## config.mk

```make
export PLATFORM = asap7
export DESIGN_NAME = irq_ctrl
export DESIGN_NICKNAME = d
export VERILOG_FILES = /design/src/rtl/irq_ctrl.sv
export SDC_FILE = /design/constraint.sdc
export NUM_CORES = 1
export LEC_CHECK = 0
export BUFFER_PORTS_ARGS = -buffer_cell BUFx3_ASAP7_75t_R
export CAP_MARGIN = 20
export CORE_AREA = 1 1 9.7 7.8
export CORNER = TC
export CTS_CLUSTER_SIZE = 25
export DETAILED_ROUTE_END_ITERATION = 6
export DIE_AREA = 0 0 10.7 8.8
export PLACE_DENSITY = 0.79
export SYNTH_ARGS = -nofsm -noshare
export SYNTH_HDL_FRONTEND = slang
export SYNTH_SLANG_ARGS = --single-unit
```

## constraint.sdc

```tcl
# times in ps, capacitances in fF
create_clock -name clk_i -period 330 [get_ports clk_i]
set_input_delay 0 -clock clk_i [delete_from_list [all_inputs] [get_ports clk_i]]
set_output_delay 0 -clock clk_i [all_outputs]
set_load 3 [all_outputs]
```

## src/rtl/irq_ctrl.sv

```systemverilog
// irq_ctrl: memory-mapped interrupt controller for up to N_SRC device lines.
//
// Registers (word address on add_i):
//   0 MASK  r/w  1 enables the source
//   1 MODE  r/w  0 level, 1 edge
//   2 PEND  r/w1c (edge-mode bits only; level-mode bits follow irq_src_i)
//   3 VECT  ro   lowest enabled pending index, 0xFFFFFFFF when none
//
// Ports:
//   clk_i      clock, rising edge
//   rst_i      asynchronous active-low reset
//   add_i      register word address
//   we_i       write enable
//   dat_i      write data
//   dat_o      registered read data (reflects this cycle's write)
//   irq_src_i  raw device irq lines, synchronous to clk_i
//   ack_i      exception-entry pulse, clears the current VECT source if edge mode
//   hwint_o    PEND & MASK
//   irq_o      OR of hwint_o
module irq_ctrl #(
  parameter int unsigned N_SRC = 6
) (
  input  logic             clk_i,
  input  logic             rst_i,
  input  logic [1:0]       add_i,
  input  logic             we_i,
  input  logic [31:0]      dat_i,
  output logic [31:0]      dat_o,
  input  logic [N_SRC-1:0] irq_src_i,
  input  logic             ack_i,
  output logic [N_SRC-1:0] hwint_o,
  output logic             irq_o
);

  typedef enum logic [1:0] {
    AddrMask = 2'd0,
    AddrMode = 2'd1,
    AddrPend = 2'd2,
    AddrVect = 2'd3
  } addr_e;

  logic [N_SRC-1:0] mask_q, mask_d;
  logic [N_SRC-1:0] mode_q, mode_d;
  logic [N_SRC-1:0] pend_q, pend_d;
  logic [N_SRC-1:0] src_q;
  logic [31:0]      dat_q, dat_d;

  logic [N_SRC-1:0] hwint;
  logic [N_SRC-1:0] lowest;
  logic [N_SRC-1:0] ack_clr;
  logic [N_SRC-1:0] w1c;
  logic [N_SRC-1:0] rise;

  // Lowest set index, zero-extended; all ones when nothing is set.
  function automatic logic [31:0] vect_of(input logic [N_SRC-1:0] h);
    logic [31:0] v;
    v = '1;
    for (int i = int'(N_SRC) - 1; i >= 0; i--) begin
      if (h[i]) v = 32'(i);
    end
    return v;
  endfunction

  always_comb begin
    hwint   = pend_q & mask_q;
    // Isolate the lowest set bit of hwint (two's-complement trick).
    lowest  = hwint & ((~hwint) + N_SRC'(1));
    // Ack only affects the selected source, and only if it is edge mode.
    ack_clr = ack_i ? (lowest & mode_q) : '0;
    w1c     = (we_i && (add_i == AddrPend)) ? dat_i[N_SRC-1:0] : '0;
    rise    = irq_src_i & ~src_q;

    // Level bits track the line; edge bits set on rise, with set beating clear.
    pend_d = (~mode_q & irq_src_i) | (mode_q & (rise | (pend_q & ~(w1c | ack_clr))));
    mask_d = (we_i && (add_i == AddrMask)) ? dat_i[N_SRC-1:0] : mask_q;
    mode_d = (we_i && (add_i == AddrMode)) ? dat_i[N_SRC-1:0] : mode_q;

    // Read data reflects register contents after this cycle's update.
    dat_d = '0;
    unique case (add_i)
      AddrMask: dat_d = 32'(mask_d);
      AddrMode: dat_d = 32'(mode_d);
      AddrPend: dat_d = 32'(pend_d);
      AddrVect: dat_d = vect_of(pend_d & mask_d);
      default:  dat_d = '0;
    endcase
  end

  always_ff @(posedge clk_i or negedge rst_i) begin
    if (!rst_i) begin
      mask_q <= '0;
      mode_q <= '0;
      pend_q <= '0;
      src_q  <= '0;
      dat_q  <= '0;
    end else begin
      mask_q <= mask_d;
      mode_q <= mode_d;
      pend_q <= pend_d;
      src_q  <= irq_src_i;
      dat_q  <= dat_d;
    end
  end

  assign dat_o   = dat_q;
  assign hwint_o = hwint;
  assign irq_o   = |hwint;

endmodule

```

==> results of run 1 <==
cells in the final DEF (no fill, tap or decap), types with 3 or more instances in the layout:
cell         netlist  routed
BUFx2             33      48
AOI21x1            3       3
BUFx3              1      60
NOR2x2             3       3
AO32x1             6       6
OA21x2            16      16
OR2x2              5       5
NAND2x1           12      12
AO21x1            13      13
TIEHIx1            1      31
INVx1             25      25
OR4x1              3       3
NOR2x1             8       8
OA211x2            5       5
AO221x2            3       3
OR3x1              8       8
OAI22x1            3       3
DFFASRHQNx1       31      31
worst max-delay path, delay by kind of cell, from the launching register on:
kind,cells,cell delay [ps]
AO/OA/AOI/OAI,4,125
flip-flops,1,76
AND/OR/NAND/NOR,2,86
logic make-up (layout without fill, tap and decap cells):
| family | after synthesis | in the layout | synth area share [%] |
|---|---|---|---|
| other | 1 | 31 | 0.160 |
| buffers and inverters | 67 | 137 | 16.9 |
| AOI/OAI and AO/OA | 57 | 57 | 23.9 |
| and+or+nand+nor | 46 | 46 | 16.1 |
| DFF | 31 | 31 | 42.9 |
metrics by stage:
step | util [%] | cell area [sq um] | setup WS [ps] | hold WS [ps]
finish | 64.0 | 35.8 | 26.1 | 4.28
global route | 64.0 | 35.8 | 15.4 | 0.191
CTS | 63.9 | 35.8 | 25.9 | 1.19
detailed placement | 56.9 | 31.9 | 29.1 | 4.93
global placement | 56.9 | 31.9 | 30.8 | 4.78
floorplan | - | 28.7 | 33.9 | -21.2
metal layers:
metal | GRT usage, % | up-vias | part of all wire, %
M3 | 15.8 | 170 | 46
M6 | 0 | 0 | 0
M5 | 2.50 | 0 | 3.9
M2 | 17.8 | 1140 | 35
M4 | 3.70 | 26 | 15
M1 | - | 820 | -
M7 | 0 | - | 0
path summary, 6_finish.rpt:
path / slack, ps / endpoint / start
min in group asynchronous: 14 / mask_q[2] / rst_i
min: 4 / mode_q[0] / dat_i[0]
max: 26 / dat_o[4] / pend_q[1]
max in group asynchronous: 283 / dat_o[1] / rst_i
max reg2reg: 26 / dat_o[4] / pend_q[1]
min reg2reg: 78 / mode_q[3] / mode_q[3]
power by group through the flow:
stage               clock network [mW]  logic [mW]  registers (mW)
floorplan                            0       0.103           0.136
global placement                     0       0.127           0.136
detailed placement                   0       0.128           0.136
CTS                             0.0800       0.137           0.133
global route                    0.0826       0.144           0.134
finish                          0.0791       0.138           0.133
sequential cells by signal, indices dropped and copies added (netlist names):
signal / cells
mask_q: 6
pend_q: 6
src_q: 6
dat_o: 7
mode_q: 6
area by class of cell:
class                      count  area, sq um
clock buffer                   7        0.744
clock inverter                 1       0.0729
fill                         323         20.2
tap                           48         1.40
inverter                      26         1.15
tie                           31         1.36
sequential                    31         11.8
timing repair buffer         103         8.38
multi-input combinational    103         11.0
==> results.sh, run 1 <==
export IMPL_slew_headroom_pct=47.9
export IMPL_drt_first_pass_iters=4
export IMPL_m3WireLength_um=273
export IMPL_detail_route_wl_per_cell_um=1.70
export IMPL_cts_repair_resized=0
export IMPL_routed_wl_um=595
export IMPL_grt_pass1_wl_um=957
export IMPL_reg2reg_depth=6
export IMPL_ys_top_cells_by_area="DFFASRHQNx1, BUFx2, OA21x2, AO21x1, INVx1"
export IMPL_slowest_delay_ps=76
export IMPL_comb_power_share_pct=39.4
export IMPL_port_buffers=56
export IMPL_cts_sinks=31
export IMPL_pwr_share_clk_pct=22.6
export IMPL_synth_cells=202
export IMPL_rows=24
export IMPL_drcViolationCount=0
export IMPL_power_density_mw_per_mm2=9760
export IMPL_fin_nets=345
export IMPL_ys_types=33
export IMPL_drv_slew=0
export IMPL_worst_slew_pin_slew_ps=167
export IMPL_yosysSeqAreaShare_pct=42.9
export IMPL_leakage_nw=26.9
export IMPL_wl_m4_um=88
export IMPL_p_int_mw=0.223
export IMPL_cp_cell_sequence="OAI22x1 > OR5x1 > AO32x1 > AOI22x1 > AND3x1 > AO221x2"
export IMPL_criticalPathCategory="flop to flop"
export IMPL_hold_viol_final=0
export IMPL_dp_cells=299
export IMPL_power_share_sequential_pct=38.0
export IMPL_final_instance_count_excl_fill=350
export IMPL_synth_top_area_share_pct=42.9
export IMPL_postCtsSetupRepairBufs=0
export IMPL_grt_overflow_total=0
export IMPL_period_share_pct=92.1
export IMPL_root_buffer="BUFx2"
export IMPL_postCtsHoldBufs=42
export IMPL_grt_max_degree=32
export IMPL_ys_ff_latch=31
export IMPL_synthToLayoutAreaGrowth_pct=30.8
export IMPL_cts_max_path_buffers=2
export IMPL_hold_path_class="primary input to flop"
export IMPL_ys_warn_count=1
export IMPL_ys_flop_type="DFFASRHQNx1"
export IMPL_peakVddDrop_mv=2.37
export IMPL_finalSetupViolations=0
export IMPL_synth_area_per_cell_sq_um=0.136
export IMPL_first_global_vias=2029
export IMPL_drtAntennaViolNets=0
export IMPL_cts_tree="done"
export IMPL_whs_path_depth=4
export IMPL_cp_data_arrival_time_ps=340
export IMPL_post_drt_via_cell_ratio=6.16
export IMPL_cp_required_ps=366
export IMPL_core_sq_um=56.0
export IMPL_wl_m2_um=209
export IMPL_synthesis_area_sq_um=27.4
export IMPL_die_width_um=10.7
export IMPL_fp_dieArea_sq_um=94.2
export IMPL_dpl_hpwl_um=428
export IMPL_start_util_pct=48.9
export IMPL_path_clk_slew_ps=31
export IMPL_swShare_pct=36.2
export IMPL_num_io_pins=83
export IMPL_slowest_stage="DFFASRHQNx1"
export IMPL_drt_iter0_drc=55
export IMPL_rsz0062_at_grt="false"
export IMPL_drive_gt1_share_pct=49.3
export IMPL_cts_made_buffers=5
export IMPL_fmax_ghz=3.29
export IMPL_diodes=0
export IMPL_worstSetupEndpointType="flop"
export IMPL_run_status="finished clean"
export IMPL_die_height_um=8.80
export IMPL_fin_crit_ps=304
export IMPL_gp_congestion=0.509
export IMPL_worst_setup_path_start_kind="flop"
export IMPL_final_setup_tns_ps=0
export IMPL_drv_cap=0
export IMPL_synth_common_cells="BUFx2, DFFASRHQNx1, INVx1"
export IMPL_yosysMostFrequentCell="BUFx2"
export IMPL_path_max_fanout=5
export IMPL_htreeDepth=2
export IMPL_vias=2156
export IMPL_grt_use_total_pct=8.13
export IMPL_p_sw_mw=0.126
export IMPL_finalPower_mw=0.350
export IMPL_clk_latency_ps=52
export IMPL_finalClockSkew_ps=5.07
export IMPL_synth_top_area_cell="DFFASRHQNx1"
export IMPL_synthArstFlopShare_pct=100
(Power assumes the default switching activity.)
==> run 2: changes to the inputs <==
CORE_AREA = 1 1 9.5 7.6   (was 1 1 9.7 7.8)
CTS_BUF_LIST = BUFx8_ASAP7_75t_R   (was default)
DIE_AREA = 0 0 10.5 8.6   (was 0 0 10.7 8.8)
PLACE_DENSITY = 0.83   (was 0.79)
==> run 2 against run 1 <==
Final cell count is 4.0% lower. Total power up 4.8%. Setup slack worse by 2.2 ps. First-iteration DRC count grew 24%. Highest routed layer unchanged. Clock skew decreased by 2.9 ps. Largest cell class unchanged. Fmax shrank 0.71%. Global-route usage down 0.60 points. Core utilization grew 0.41 points. Via count down 4.4%. Wire length fell by 9.6%.
==> results.sh, run 2 (synthesis results as in run 1) <==
export IMPL_run_status="finished clean"
export IMPL_cts_made_buffers=5
export IMPL_cts_max_path_buffers=2
export IMPL_postPlaceCellArea_sq_um=31.8
export IMPL_drtAntennaViolNets=0
export IMPL_rsz0062_at_grt="false"
export IMPL_final_setup_tns_ps=0
export IMPL_reg2reg_depth=6
export IMPL_path_depth=6
export IMPL_power_density_mw_per_mm2=10400
export IMPL_path_clk_slew_ps=14
export IMPL_final_cell_mix="BUFx3, DFFASRHQNx1, TIEHIx1, BUFx2, INVx1"
export IMPL_core_sq_um=54.6
export IMPL_peakVddDrop_mv=3.59
export IMPL_finalClockSkew_ps=2.12
export IMPL_postCtsSetupRepairBufs=0
export IMPL_dpl_hpwl_um=400
export IMPL_detail_route_wl_per_cell_um=1.60
export IMPL_whs_path_depth=3
export IMPL_slowest_delay_ps=75
export IMPL_fin_area_sq_um=35.2
export IMPL_post_place_ws_ps=26.0
export IMPL_cp_required_ps=359
export IMPL_hold_viol_final=0
export IMPL_fin_hold_ws_ps=2.00
export IMPL_gp_congestion=0.493
export IMPL_cts_sinks=31
export IMPL_die_width_um=10.5
export IMPL_cts_tree="done"
export IMPL_grt_use_total_pct=7.53
export IMPL_drt_iter0_drc=68
export IMPL_layout_commonest_cell="BUFx3"
export IMPL_dp_cells=298
export IMPL_root_buffer="BUFx8"
export IMPL_slew_headroom_pct=48.1
export IMPL_leakage_nw=26.5
export IMPL_fp_dieArea_sq_um=90.3
export IMPL_worst_setup_path_start_kind="flop"
export IMPL_fin_nets=332
export IMPL_fin_crit_ps=306
export IMPL_finalSetupViolations=0
export IMPL_drt_first_pass_iters=3
export IMPL_largest_reg_flops=7
export IMPL_vias=2061
export IMPL_drcViolationCount=0
export IMPL_fmax_ghz=3.27
export IMPL_grt_max_degree=32
export IMPL_wl_m2_um=200
export IMPL_wl_m4_um=73
export IMPL_drv_cap=0
export IMPL_htreeDepth=2
export IMPL_finalPower_mw=0.366
export IMPL_post_drt_via_cell_ratio=6.13
export IMPL_critPathBufInv=0
export IMPL_m3WireLength_um=246
export IMPL_period_share_pct=92.7
export IMPL_grt_overflow_total=0
export IMPL_cp_data_arrival_time_ps=335
export IMPL_criticalPathCategory="flop to flop"
export IMPL_routed_wl_um=538
export IMPL_diodes=0
export IMPL_crit_family="compound AO/OA/AOI/OAI gates"
export IMPL_synthToLayoutAreaGrowth_pct=28.3
export IMPL_grt_pass1_wl_um=875
export IMPL_cp_cell_sequence="OAI22x1 > OR5x1 > AO32x1 > AOI22x1 > AND3x1 > AO221x2"
export IMPL_port_buffers=56
export IMPL_clk_latency_ps=47
export IMPL_worst_slew_pin_slew_ps=166
export IMPL_num_io_pins=83
export IMPL_die_height_um=8.60
export IMPL_final_core_util_pct=64.4
export IMPL_rows=24
export IMPL_first_global_vias=1888
export IMPL_drv_slew=0
export IMPL_start_util_pct=50.2
export IMPL_slowest_stage="DFFASRHQNx1"
export IMPL_path_max_fanout=5
export IMPL_worstSetupEndpointType="flop"
export IMPL_hold_path_class="primary input to flop"
export IMPL_fin_ws_ps=23.9
export IMPL_final_instance_count_excl_fill=336
export IMPL_drive_gt1_share_pct=46.9
run 2: cell type report:
class / count / area [sq um]
repair buffers: 90 / 7.42
inverters: 26 / 1.15
fillers: 298 / 19.4
clock inverters: 1 / 0.0583
well taps: 48 / 1.40
tie cells: 31 / 1.36
multi-input cells: 103 / 11.0
clock buffers: 6 / 1.05
flip-flops and latches: 31 / 11.8
run 2: tightest hold or removal path: stages:
cell	delay [ps]
BUFx2	15
BUFx3	19
OA21x2	27
run 2: power breakdown:
part / switching (mW) / total [mW] / leakage, nW / internal (mW)
registers: 0.0175 / 0.135 / 5.64 / 0.117
clock network: 0.0372 / 0.0994 / 1.48 / 0.0622
logic: 0.0674 / 0.132 / 19.4 / 0.0649
total: 0.122 / 0.366 / 26.5 / 0.244
run 2: worst paths after layout:
check,startpoint,end,slack (ps)
max,pend_q[0],dat_o[4],24
min,dat_i[4],mask_q[4],2
max reg2reg,pend_q[0],dat_o[4],24
min reg2reg,mode_q[1],mode_q[1],68
max in group asynchronous,rst_i,src_q[3],296
min in group asynchronous,rst_i,mask_q[0],6
run 2: metal layers:
layer  vias to the layer above  share of wire [%]  GRT usage, %
M1                         793                  -             -
M2                        1101                 37          17.0
M3                         142                 46          14.0
M4                          25                 14          3.51
M5                           0                3.2          2.45
M6                           0                  0             0
M7                           -                  0             0
run 2: what timing repair did:
item                      in CTS  in global routing
hold buffers                  31                  0
hold endpoints to repair      54                  0
resized for setup              0                  0
==> run 3: changes to the inputs <==
ABC_AREA = 1   (was default)
CORE_AREA = 1.2 1.2 9.9 8   (was 1 1 9.5 7.6)
DIE_AREA = 0 0 11.1 9.2   (was 0 0 10.5 8.6)
PLACE_DENSITY = 0.81   (was 0.83)
==> run 3 against run 2 <==
Final cell count is 7.7% higher. Combinational power is 11% higher. Sequential power is 5% lower. Global-route usage is 0.21 points lower. Core utilization is 3.0 points higher. Register-to-register slack better by 25 ps. Critical endpoint unchanged. Largest power group is now combinational logic.
==> results.sh, run 3 <==
export IMPL_cp_cell_sequence="NOR2x1 > NOR2x1 > NAND3x1 > OAI21x1 > AOI21x1 > NOR2x2 > NAND2x2 > OAI21x1"
export IMPL_ys_types=26
export IMPL_criticalPathCategory="flop to flop"
export IMPL_num_io_pins=83
export IMPL_synth_compound_area_share_pct=22.3
export IMPL_peakVddDrop_mv=2.59
export IMPL_wl_m2_um=236
export IMPL_hold_path_class="primary input to flop"
export IMPL_postPlaceCellArea_sq_um=33.9
export IMPL_fin_nets=357
export IMPL_synthArstFlopShare_pct=100
export IMPL_slew_headroom_pct=48.8
export IMPL_post_place_ws_ps=52.6
export IMPL_grt_overflow_total=0
export IMPL_die_width_um=11.1
export IMPL_start_util_pct=50.7
export IMPL_power_density_mw_per_mm2=10200
export IMPL_rows=24
export IMPL_crit_path_start="pend_q[0]"
export IMPL_dp_cells=319
export IMPL_use_m4_pct=3.26
export IMPL_m3WireLength_um=267
export IMPL_grtUsagem3_pct=13.6
export IMPL_worst_setup_path_start_kind="flop"
export IMPL_final_core_util_pct=67.4
export IMPL_fmax_ghz=3.56
export IMPL_root_buffer="BUFx8"
export IMPL_cts_tree="done"
export IMPL_whs_path_depth=3
export IMPL_final_cell_mix="BUFx3, BUFx2, INVx1"
export IMPL_clk_latency_ps=47
export IMPL_synthesis_area_sq_um=28.4
export IMPL_first_global_vias=1980
export IMPL_ys_warn_count=1
export IMPL_rsz0062_at_grt="false"
export IMPL_fin_ws_ps=49.0
export IMPL_finalSetupViolations=0
export IMPL_reg2reg_depth=8
export IMPL_detail_route_wl_per_cell_um=1.62
export IMPL_largest_reg_flops=7
export IMPL_grt_max_degree=32
export IMPL_grt_busiest_layer="M2"
export IMPL_finalClockSkew_ps=2.14
export IMPL_synth_cells=211
export IMPL_ys_flop_type="DFFASRHQNx1"
export IMPL_hold_viol_final=0
export IMPL_slowest_delay_ps=73
export IMPL_path_clk_slew_ps=14
export IMPL_cts_max_path_buffers=2
export IMPL_cts_sinks=31
export IMPL_drtAntennaViolNets=0
export IMPL_synth_simple_area_share_pct=22.9
export IMPL_routed_wl_um=587
export IMPL_worstSetupEndpointType="flop"
export IMPL_nFillCells=292
export IMPL_finalPower_mw=0.384
export IMPL_fp_dieArea_sq_um=102
export IMPL_ys_top_cells_by_area="DFFASRHQNx1, OAI21x1, NOR2x1, BUFx2, AOI21x1"
export IMPL_synth_comb_area_leader="simple AND/OR/NAND/NOR gates"
export IMPL_slowest_stage="DFFASRHQNx1"
export IMPL_layout_commonest_cell="BUFx3"
export IMPL_leakage_nw=28.2
export IMPL_drv_cap=0
export IMPL_synth_top_area_cell="DFFASRHQNx1"
export IMPL_r2r_slack_ps=49
export IMPL_drive_gt1_share_pct=40.4
export IMPL_ys_ff_latch=31
export IMPL_path_max_fanout=4
export IMPL_drcViolationCount=0
export IMPL_cts_made_buffers=5
export IMPL_htreeDepth=2
export IMPL_dpl_hpwl_um=464
export IMPL_drt_first_pass_iters=2
export IMPL_synth_area_per_cell_sq_um=0.135
export IMPL_use_m2_pct=16.9
export IMPL_fin_area_sq_um=37.7
export IMPL_cp_data_arrival_time_ps=322
export IMPL_cts_repair_resized=0
export IMPL_drv_slew=0
export IMPL_die_height_um=9.20
export IMPL_gp_congestion=0.567
export IMPL_vias=2105
export IMPL_worst_slew_pin_slew_ps=164
export IMPL_diodes=0
export IMPL_grt_use_total_pct=7.32
export IMPL_yosysMostFrequentCell="INVx1"
export IMPL_synthAdderAreaFrac_pct=0
export IMPL_period_share_pct=85.2
export IMPL_core_sq_um=56.0
export IMPL_fin_crit_ps=281
export IMPL_grt_pass1_wl_um=951
export IMPL_synthToLayoutAreaGrowth_pct=32.9
export IMPL_cp_required_ps=370
export IMPL_postCtsSetupRepairBufs=0
export IMPL_drt_iter0_drc=47
export IMPL_run_status="finished clean"
export IMPL_critical_path_endpoint="dat_o[4]"
export IMPL_wl_m4_um=61
export IMPL_post_drt_via_cell_ratio=5.81
export IMPL_fin_hold_ws_ps=2.77
export IMPL_final_instance_count_excl_fill=362
export IMPL_r2r_start="pend_q[0]"
export IMPL_port_buffers=56
export IMPL_yosysSeqAreaShare_pct=41.4
export IMPL_synth_xor_area_share_pct=0
export IMPL_synth_common_cells="INVx1, DFFASRHQNx1, BUFx2"
export IMPL_final_setup_tns_ps=0
export IMPL_postCtsHoldBufs=35
export IMPL_synth_top_area_share_pct=41.4
export IMPL_reg2reg_to="dat_o[4]"
## run 3: cell count changes after synthesis, moves of 6 or more
cell	previous run	this run
AND2x2	1	9
AO32x1	6	0
AOI21x1	3	13
BUFx2	33	26
BUFx6f	6	0
INVx1	25	32
NOR2x1	8	22
OA21x2	16	4
OAI21x1	1	22
OR3x1	8	2
## run 3: kinds of logic (layout without fill, tap and decap cells)
family / count (synthesis) / after routing
compound gates: 53 / 53
other cells: 1 / 31
simple gates: 65 / 65
buf+inv: 61 / 134
flops: 31 / 31
## run 3: metal layers
layer / share of wire, % / up-vias
M1: - / 815
M3: 45 / 128
M2: 40 / 1134
M4: 10 / 28
M7: 0 / -
M5: 3.6 / 0
M6: 0 / 0
## run 3: layout make-up
class,count,area [sq um],share of cell area (%)
Tap cell,48,1.40,3.71
Tie cell,31,1.36,3.59
Clock buffer,7,1.22,3.25
Timing Repair Buffer,93,7.63,20.2
Sequential cell,31,11.8,31.1
Multi-Input combinational cell,118,12.8,34.0
Inverter,33,1.50,3.98
Clock inverter,1,0.0437,0.116
## run 3: power by group
part | switching, mW | internal (mW)
sequential | 0.0141 | 0.114
combinational | 0.0852 | 0.0608
clock | 0.0381 | 0.0721
## run 3: critical path: cells and delay by family, from the launching register on
family          cells  cell delay [ps]
simple gates        5              137
flops               1               73
compound gates      3               63
## run 3: worst min path at each step
stage / from / slack, ps / endpoint
detailed placement: irq_src_i[3] / 5 / src_q[3]
finish: we_i / 3 / mask_q[0]
global placement: irq_src_i[3] / 5 / src_q[3]
floorplan: rst_i / -21 / dat_o[0]
CTS: we_i / 1 / mask_q[0]
global route: dat_i[4] / 3 / pend_q[4]
